$ cat src/rtl/lcd_ram_arb.sv
// Arbiter sharing one single-port frame RAM between capture writes, display reads
// and host accesses. Grants are decided at each edge and issued the next cycle.
module lcd_ram_arb #(
  parameter logic [12:0] RAM_TOP     = 13'h17bf,
  parameter int unsigned HST_MAXWAIT = 8
) (
  input  logic        clk,
  input  logic        rst_x,
  input  logic        cap_wrreq,
  output logic        cap_wrack,
  input  logic [12:0] cap_waddr,
  input  logic [7:0]  cap_wdata,
  input  logic        dsp_rdreq,
  output logic        dsp_rdack,
  input  logic [12:0] dsp_raddr,
  output logic [7:0]  dsp_rdata,
  output logic        dsp_rvalid,
  input  logic        hst_req,
  input  logic        hst_we,
  input  logic [12:0] hst_addr,
  input  logic [7:0]  hst_wdata,
  output logic        hst_ack,
  output logic [7:0]  hst_rdata,
  output logic        hst_rvalid,
  output logic        ram_cs,
  output logic        ram_we,
  output logic [12:0] ram_addr,
  output logic [7:0]  ram_wdata,
  input  logic [7:0]  ram_rdata
);

  typedef enum logic [1:0] {
    OWN_IDLE,
    OWN_CAP,
    OWN_DSP,
    OWN_HST
  } owner_e;

  // Read tag travelling alongside an access until its data comes back.
  typedef struct packed {
    logic dsp;
    logic hst;
    logic oor;
  } rd_tag_t;

  owner_e      owner_q, owner_d;
  logic [3:0]  wait_q, wait_d;
  logic        cap_el, dsp_el, hst_el, hst_urgent;
  logic        sel_we, sel_oor;
  logic [12:0] sel_addr;
  logic [7:0]  sel_wdata;
  rd_tag_t     rd1_d, rd1_q, rd2_q;
  logic        ram_cs_q, ram_we_q;
  logic [12:0] ram_addr_q;
  logic [7:0]  ram_wdata_q;
  logic        dsp_rvalid_q, hst_rvalid_q;
  logic [7:0]  dsp_rdata_q, hst_rdata_q;

  // NOTE: every always_comb output is given a default first so no latch is inferred.
  always_comb begin
    cap_el     = cap_wrreq && (owner_q != OWN_CAP);
    dsp_el     = dsp_rdreq && (owner_q != OWN_DSP);
    hst_el     = hst_req   && (owner_q != OWN_HST);
    hst_urgent = hst_el && (32'(wait_q) >= HST_MAXWAIT);

    owner_d = OWN_IDLE;
    if (cap_el)          owner_d = OWN_CAP;
    else if (hst_urgent) owner_d = OWN_HST;
    else if (dsp_el)     owner_d = OWN_DSP;
    else if (hst_el)     owner_d = OWN_HST;

    wait_d = wait_q;
    if (!hst_req || (owner_q == OWN_HST)) wait_d = 4'd0;
    else if ((owner_d != OWN_HST) && (wait_q != 4'hf)) wait_d = wait_q + 4'd1;

    sel_we    = 1'b0;
    sel_addr  = ram_addr_q;
    sel_wdata = ram_wdata_q;
    case (owner_d)
      OWN_CAP: begin
        sel_we    = 1'b1;
        sel_addr  = cap_waddr;
        sel_wdata = cap_wdata;
      end
      OWN_DSP: sel_addr = dsp_raddr;
      OWN_HST: begin
        sel_we    = hst_we;
        sel_addr  = hst_addr;
        sel_wdata = hst_wdata;
      end
      default: ;
    endcase
    sel_oor = (owner_d != OWN_IDLE) && (sel_addr > RAM_TOP);

    rd1_d.dsp = (owner_d == OWN_DSP);
    rd1_d.hst = (owner_d == OWN_HST) && !hst_we;
    rd1_d.oor = sel_oor;
  end

  // NOTE: sequential state uses non-blocking assignments so every flop samples pre-edge values.
  always_ff @(posedge clk or negedge rst_x) begin
    if (!rst_x) begin
      owner_q      <= OWN_IDLE;
      wait_q       <= 4'd0;
      rd1_q        <= '0;
      rd2_q        <= '0;
      ram_cs_q     <= 1'b0;
      ram_we_q     <= 1'b0;
      ram_addr_q   <= 13'h0000;
      ram_wdata_q  <= 8'h00;
      dsp_rvalid_q <= 1'b0;
      hst_rvalid_q <= 1'b0;
      dsp_rdata_q  <= 8'h00;
      hst_rdata_q  <= 8'h00;
    end else begin
      owner_q      <= owner_d;
      wait_q       <= wait_d;
      ram_cs_q     <= (owner_d != OWN_IDLE) && !sel_oor;
      ram_we_q     <= sel_we && !sel_oor;
      ram_addr_q   <= sel_addr;
      ram_wdata_q  <= sel_wdata;
      rd1_q        <= rd1_d;
      rd2_q        <= rd1_q;
      dsp_rvalid_q <= rd2_q.dsp;
      hst_rvalid_q <= rd2_q.hst;
      // Out-of-range reads never touched the RAM, so they return zero.
      if (rd2_q.dsp) dsp_rdata_q <= rd2_q.oor ? 8'h00 : ram_rdata;
      if (rd2_q.hst) hst_rdata_q <= rd2_q.oor ? 8'h00 : ram_rdata;
    end
  end

  assign cap_wrack  = (owner_q == OWN_CAP);
  assign dsp_rdack  = (owner_q == OWN_DSP);
  assign hst_ack    = (owner_q == OWN_HST);
  assign ram_cs     = ram_cs_q;
  assign ram_we     = ram_we_q;
  assign ram_addr   = ram_addr_q;
  assign ram_wdata  = ram_wdata_q;
  assign dsp_rdata  = dsp_rdata_q;
  assign dsp_rvalid = dsp_rvalid_q;
  assign hst_rdata  = hst_rdata_q;
  assign hst_rvalid = hst_rvalid_q;

endmodule

$ cat config.mk
export PLATFORM = ihp-sg13g2
export DESIGN_NAME = lcd_ram_arb
export DESIGN_NICKNAME = d
export VERILOG_FILES = /design/src/rtl/lcd_ram_arb.sv
export SDC_FILE = /design/constraint.sdc
export NUM_CORES = 1
export LEC_CHECK = 0
export ABC_AREA = 1
export ABC_CLOCK_PERIOD_IN_PS = 2700
export BUFFER_PORTS_ARGS = -buffer_cell sg13g2_buf_2
export CAP_MARGIN = 10
export CORE_ASPECT_RATIO = 0.5
export CORE_MARGIN = 22
export CORE_UTILIZATION = 50
export DETAILED_ROUTE_END_ITERATION = 16
export PLACE_DENSITY = 0.84
export SLEW_MARGIN = 20
export SYNTH_ARGS = -nofsm -noshare
export SYNTH_HDL_FRONTEND = slang
export SYNTH_SLANG_ARGS = --single-unit
export TNS_END_PERCENT = 100
$ cat constraint.sdc
create_clock -name clk -period 2.7 [get_ports clk]
set_input_delay 0.27 -clock clk [delete_from_list [all_inputs] [get_ports clk]]
set_output_delay 0.27 -clock clk [all_outputs]
set_load 0.1 [all_outputs]
==> impl_metrics.toml, run 1 <==
[floorplan]
die_area_sq_um = 19100
fp.dieW_um = 175
std_cell_rows = 17
core_sq_um = 8390
io_pins = 113
die_y_um = 109
taps = 0
start_util_pct = 51.0

[run]
drv_cap = 0

[power_and_ir_drop]
combPwrFrac_pct = 38.9
peakVddDrop_v = 0.00542
p_per_area_nw_per_um2 = 506
power_frac_seq_pct = 50.6
p_sw_mw = 1.10
p_clk_share_pct = 10.5
intPower_mw = 1.67
swShare_pct = 39.8
p_leak_nw = 211

[routing]
wl_metal3_um = 4150
drtIter0Drc = 144
drc = 0
firstDrtPassIters = 4
wl_um = 10700
routedWlPerCell_um = 27.4
via_per_inst = 5.74
wl_metal2_um = 6170
antenna_left = 0
vias = 2239
wl_metal4_um = 373

[worst_setup_path]
reg2reg_depth = 12
path_buf_inv = 3
max_stage_delay_ps = 220
critPathCaptureType = "flop"
crit_start = "owner_q[1]"
timing.rr.start = "owner_q[1]"
timing.setup.critical_path_class = "reg -> reg"
r2r_slack_ps = 1140
required_ps = 2820
path_delay_family = "simple AND/OR/NAND/NOR gates"
cp_cell_sequence = "inv_2 > a21oi_2 > buf_1 > a21oi_2 > and2_1 > buf_1 > nand2_1 > nor2b_1 > nor2_2 > nand2_2 > nand2_2 > and2_1"
crit_fanout = 8
worstPathArrival_ps = 1680
critPathLaunchType = "flop"
rr_endpoint = "rd1_q[0]"
cp_slowest_cell = "dfrbpq_1"

[yosys]
syn-num-nets = 323
synth_mux_area_share_pct = 0
syn_avg_cell_area_sq_um = 16.9
synth_compound_area_share_pct = 10.9
ys.warnings.count = 1
ys_seq_elements = 53
ys_types = 21
yosysSeqAreaShare_pct = 60.7
synth_comb_area_leader = "simple AND/OR/NAND/NOR gates"
synth-simple-area-share_pct = 21.3
netlist_area_sq_um = 4280
synthXorXnorAreaFrac_pct = 0
synthCells = 254

[clock_tree]
cts_buffers = 9
cts_setup_buffers = 0
clockRootBuffer = "buf_4"
cts_hold_buf = 0
cts_max_level = 3
clockBufferDepth = 2
post_cts_resized = 0
clock_latency_ps = 230
cts_tree = "built"
clock_sinks = 53
path_clk_slew_ps = 50

[final_layout]
area_growth_syn_to_layout_pct = 28.4
drive_gt1_share_pct = 34.9
nets = 458
num_antenna_cells = 0
fillers = 433
layout.cells.non_filler = 390
multi_input_area_sq_um = 1380
register_area_sq_um = 2600
utilization_pct = 65.5

[placed_design]
place.port_buffers = 112
dpl.hpwl_um = 8830
dp_cells = 378
gp_congestion = 0.569

[global_routing]
grt_overflow = 0
track_usage_pct = 7.53
antenna_found_initial = 0
grt_max_degree = 9
grt_pass1_vias = 2309
grt_pass1_wl_um = 16000

[timing]
setup_violations = 0
worst_pin_slew_ps = 250
slew_viol_final = 0
maxSlewHeadroom_pct = 90.0
grt_setup_unrepaired = "false"
clock_skew_ps = 5.33
fmax_mhz = 639
min_period_ps = 1560
drv_fanout = 0
setup-tns-final_ps = 0
hold_viol_final = 0
post-route-period-util_pct = 57.9

[min_path]
holdPathStages = 2
whs_endpoint = "rd1_q[1]"
hold_path_class = "in -> reg"
min_from = "hst_we"

[status]
status = "complete, no violations"
layout by cell type, fill, tap and decap left out, drive strengths merged:
cell      n
buf     142
dfrbpq   53
nor2b     8
and2      2
nand3    32
nor3      1
nand2    56
nand4     3
a22oi    12
inv      39
o21ai    21
a21oi    15
nor2      6
worst max-delay path by stage:
stage,end,slack (ps),cells past startpoint
6_report,rd1_q[0],1140,12
4_1_cts,ram_we,1140,12
3_3_place_gp,rd1_q[0],1180,13
3_5_place_dp,ram_we,1080,13
2_1_floorplan,rd1_q[0],1560,11
5_1_grt,rd1_q[0],1010,11
flip-flops by register name (all words and copies together), names as in the netlist:
name        count
ram_addr       13
dsp_rdata       8
hst_rdata       8
ram_wdata       8
wait_q          4
rd1_q           3
rd2_q           3
owner_q         2
dsp_rvalid      1
hst_rvalid      1
ram_cs          1
ram_we          1
stage by stage:
stage	instance area, sq um	hold WS, ps	setup slack, ps	total power, mW
CTS	5500	148	1140	2.79
finish	5500	162	1140	2.78
global route	5500	145	1010	2.88
floorplan	4280	184	1560	2.24
global placement	5350	185	1180	2.48
detailed placement	5350	185	1080	2.50
worst reg2reg max path, stage by stage (launching register included):
cell      delay, ps
dfrbpq_1        220
inv_2            50
a21oi_2         110
buf_1           170
a21oi_2         130
and2_1          150
buf_1           180
nand2_1          90
nor2b_1         110
nor2_2           70
nand2_2          60
nand2_2          40
and2_1           80
synth_stat cells (all sizes together):
| cell | n | area (sq um) |
|---|---|---|
| dfrbpq | 53 | 2600 |
| nand3 | 32 | 290 |
| nor3 | 1 | 9.07 |
| nor2 | 6 | 54.4 |
| o21ai | 21 | 191 |
| and2 | 2 | 18.1 |
| nand4 | 3 | 32.7 |
| nand2 | 56 | 432 |
| a22oi | 12 | 130 |
| nor2b | 8 | 76.2 |
| a21oi | 15 | 147 |
| buf | 9 | 99.8 |
| inv | 36 | 203 |
cell type report:
cell class	instances	share of cell area (%)
clock buffers	9	2.38
flip-flops and latches	53	47.2
repair buffers	133	21.3
inverters	36	3.70
multi-input cells	156	25.1
clock inverters	3	0.297
power groups by stage:
stage	clock [mW]	combinational (mW)	sequential [mW]
2_1_floorplan	0	0.218	2.02
3_3_place_gp	0	1.07	1.41
3_5_place_dp	0	1.08	1.42
4_1_cts	0.300	1.09	1.41
5_1_grt	0.328	1.13	1.42
6_report	0.292	1.08	1.41
cell families after synthesis:
family,count (synthesis)
buffers and inverters,45
AND/OR/NAND/NOR,108
flip-flops,53
AO/OA/AOI/OAI,48
metal layers:
| layer | track usage [%] | part of all wire (%) |
|---|---|---|
| Metal2 | 20.4 | 58 |
| Metal3 | 10.8 | 39 |
| Metal4 | 0.166 | 3.5 |
| Metal5 | 0 | 0 |
(Power assumes the default switching activity.)
==> run 2, diff against run 1 <==
--- a/config.mk
+++ b/config.mk
@@ -5,15 +5,15 @@
 export SDC_FILE = /design/constraint.sdc
 export NUM_CORES = 1
 export LEC_CHECK = 0
-export ABC_AREA = 1
-export ABC_CLOCK_PERIOD_IN_PS = 2700
+export ABC_AREA = 0
+export ABC_CLOCK_PERIOD_IN_PS = 1300
 export BUFFER_PORTS_ARGS = -buffer_cell sg13g2_buf_2
 export CAP_MARGIN = 10
 export CORE_ASPECT_RATIO = 0.5
 export CORE_MARGIN = 22
-export CORE_UTILIZATION = 50
+export CORE_UTILIZATION = 43
 export DETAILED_ROUTE_END_ITERATION = 16
-export PLACE_DENSITY = 0.84
+export PLACE_DENSITY = 0.77
 export SLEW_MARGIN = 20
 export SYNTH_ARGS = -nofsm -noshare
 export SYNTH_HDL_FRONTEND = slang
==> constraint.sdc (replaced) <==
create_clock -name clk -period 1.3 [get_ports clk]
set_input_delay 0.13 -clock clk [delete_from_list [all_inputs] [get_ports clk]]
set_output_delay 0.13 -clock clk [all_outputs]
set_load 0.1 [all_outputs]
==> run 2 against run 1 <==
- the run now ends with setup timing unresolved
- clock-buffer cell count grew 4
- synthesized area shrank 1.9%
- non-clock buffer count grew 14
- fmax grew 18%
- routed wire length shrank 1.8%
- synthesized cell count shrank 16%
- sequential power grew 110%
- worst hold slack lost 65 ps
==> impl_metrics.toml, run 2 <==
[min_path]
holdPathStages = 2
hold_path_class = "in -> reg"
min_from = "hst_we"
whs_endpoint = "rd1_q[1]"

[worst_setup_path]
critPathLaunchType = "flop"
required_ps = 1350
timing.setup.critical_path_class = "reg -> reg"
crit_fanout = 6
worstPathArrival_ps = 1380
rr_endpoint = "ram_addr[8]"
max_stage_delay_ps = 220
path_common_cell = "buf_1"
timing.rr.start = "owner_q[1]"
reg2reg_depth = 11
r2r_slack_ps = -30
cp_slowest_cell = "a221oi_1"
path_buf_inv = 6
path_delay_family = "buffers and inverters"
cp_cell_sequence = "nor2b_2 > o21ai_1 > o21ai_1 > buf_2 > a221oi_1 > buf_1 > buf_1 > buf_1 > buf_1 > buf_1 > nand2_1"
crit_start = "owner_q[1]"
critPathCaptureType = "flop"

[power_and_ir_drop]
p_per_area_nw_per_um2 = 1100
finalPower_mw = 6.31
p_clk_share_pct = 14.9
power_frac_seq_pct = 47.0
peakVddDrop_v = 0.0140
swShare_pct = 37.9
combPwrFrac_pct = 38.1
p_sw_mw = 2.39
intPower_mw = 3.92
p_leak_nw = 280

[final_layout]
drive_gt1_share_pct = 36.9
largest_register_ffs = 13
area_growth_syn_to_layout_pct = 36.1
nets = 433
final_cell_mix = "114 x buf_2, 51 x dfrbpq_1, 34 x buf_1"
layout.cells.non_filler = 369
num_antenna_cells = 0
utilization_pct = 60.1
final_common_cell = "buf_2"

[clock_tree]
cts_max_level = 3
cts_hold_buf = 0
clockBufferDepth = 2
cts_buffers = 9
path_clk_slew_ps = 30
clockRootBuffer = "buf_8"
clock_sinks = 53
clock_latency_ps = 170
cts_tree = "built"

[global_routing]
grt_overflow = 0
grt_pass1_wl_um = 15400
antenna_found_initial = 0
grt_max_degree = 9
grt_pass1_vias = 2178
track_usage_pct = 6.63

[timing]
setup_violations = 1
drv_fanout = 0
maxSlewHeadroom_pct = 90.9
setup_slack_ps = -27.7
worst_pin_slew_ps = 229
grt_setup_unrepaired = "true"
slew_viol_final = 0
hold_viol_final = 0
post-route-period-util_pct = 102
clock_skew_ps = 4.30
fmax_mhz = 753
min_period_ps = 1330
whs_ps = 96.5

[status]
status = "complete, but fails checks"
violations = "setup timing"

[routing]
vias = 2147
routedWlPerCell_um = 28.4
antenna_left = 0
via_per_inst = 5.82
firstDrtPassIters = 4
wl_um = 10500
drtIter0Drc = 119
drc = 0

[yosys]
yosys.cell_count.top_type = "dfrbpq_1"
ys_types = 23
ys_seq_elements = 53
ys.warnings.count = 1
synth_ff_type = "dfrbpq_1"
syn_avg_cell_area_sq_um = 19.6
syn-num-nets = 283
yosysSeqAreaShare_pct = 61.8
synth_top_cell_area_share_pct = 61.8
synth_area_leaders = "dfrbpq_1 62%, mux2_1 7.8%, nand2_1 5.7%"
synthCells = 214
synth_area_leader_cell = "dfrbpq_1"
synth_common_cells = "53 x dfrbpq_1, 33 x nand2_1, 19 x a22oi_1"
netlist_area_sq_um = 4200

[floorplan]
core_sq_um = 9500
io_pins = 113
taps = 0
die_area_sq_um = 20900
start_util_pct = 44.2
fp.dieW_um = 184
std_cell_rows = 18
die_y_um = 114

[placed_design]
place_ws_ps = 14.1
dp_cells = 343
place.port_buffers = 112
dpl.hpwl_um = 8680
gp_congestion = 0.574

[run]
drv_cap = 0
[run 2: changes by cell type after synthesis, sizes merged, moves of 4 or more]
cell	delta
nand3	-21
and2	+4
mux2	+18
nand2	-23
a21oi	-7
o21ai	-11
a22oi	+7
inv	-23
a221oi	+5
[run 2: cells by family after synthesis]
| logic type | after synthesis | share of synthesized area (%) |
|---|---|---|
| buffers and inverters | 21 | 3.63 |
| AOI/OAI and AO/OA | 42 | 10.7 |
| and+or+nand+nor | 80 | 16.1 |
| DFF | 53 | 61.8 |
| muxes | 18 | 7.78 |
[run 2: metal layers]
metal   routed length [um]  GRT usage, %  vias up
Metal1                   -             -     1101
Metal2                6330          19.0      972
Metal3                3840          8.97       65
Metal4                 273             0        9
Metal5                  48             0        -
[run 2: per-stage QoR]
stage | setup TNS [ps] | area [sq um]
after floorplan | -586 | 4220
after global placement | 0 | 5370
after detailed placement | 0 | 5370
after CTS | 0 | 5620
after global routing | -354 | 5720
final | -27.7 | 5720
[run 2: power groups by stage]
| stage | sequential [mW] | combinational (mW) | clock, mW |
|---|---|---|---|
| floorplan | 4.30 | 0.474 | 0 |
| global placement | 2.97 | 2.36 | 0 |
| detailed placement | 2.99 | 2.38 | 0 |
| CTS | 2.97 | 2.39 | 0.954 |
| global route | 3.00 | 2.51 | 1.01 |
| finish | 2.96 | 2.40 | 0.940 |
[run 2: worst max path at each step]
| stage | end | slack (ps) | cells after the start |
|---|---|---|---|
| 4_1_cts | rd1_q[0] | 3 | 8 |
| 5_1_grt | ram_addr[8] | -110 | 11 |
| 3_3_place_gp | ram_cs | 70 | 8 |
| 6_report | ram_addr[8] | -30 | 11 |
| 2_1_floorplan | ram_cs | -210 | 8 |
| 3_5_place_dp | rd1_q[0] | 10 | 8 |
[run 2: final cells by class]
class / count / area, sq um
inverter: 13 / 70.8
fill: 487 / 3790
sequential: 53 / 2600
timing repair buffer: 147 / 1310
clock inverter: 3 / 16.3
clock buffer: 13 / 241
multi-input combinational: 140 / 1470
[run 2: worst reg2reg max path, stage delays in order (launching register included)]
cell	delay, ps
dfrbpq_2	210
nor2b_2	100
o21ai_1	90
o21ai_1	60
buf_2	110
a221oi_1	220
buf_1	120
buf_1	60
buf_1	70
buf_1	70
buf_1	60
nand2_1	50
[run 2: timing repair]
| action | in CTS | in global routing |
|---|---|---|
| setup buffers | 0 | 10 |
| resized for setup | 0 | 4 |
| setup endpoints to repair | 0 | 3 |
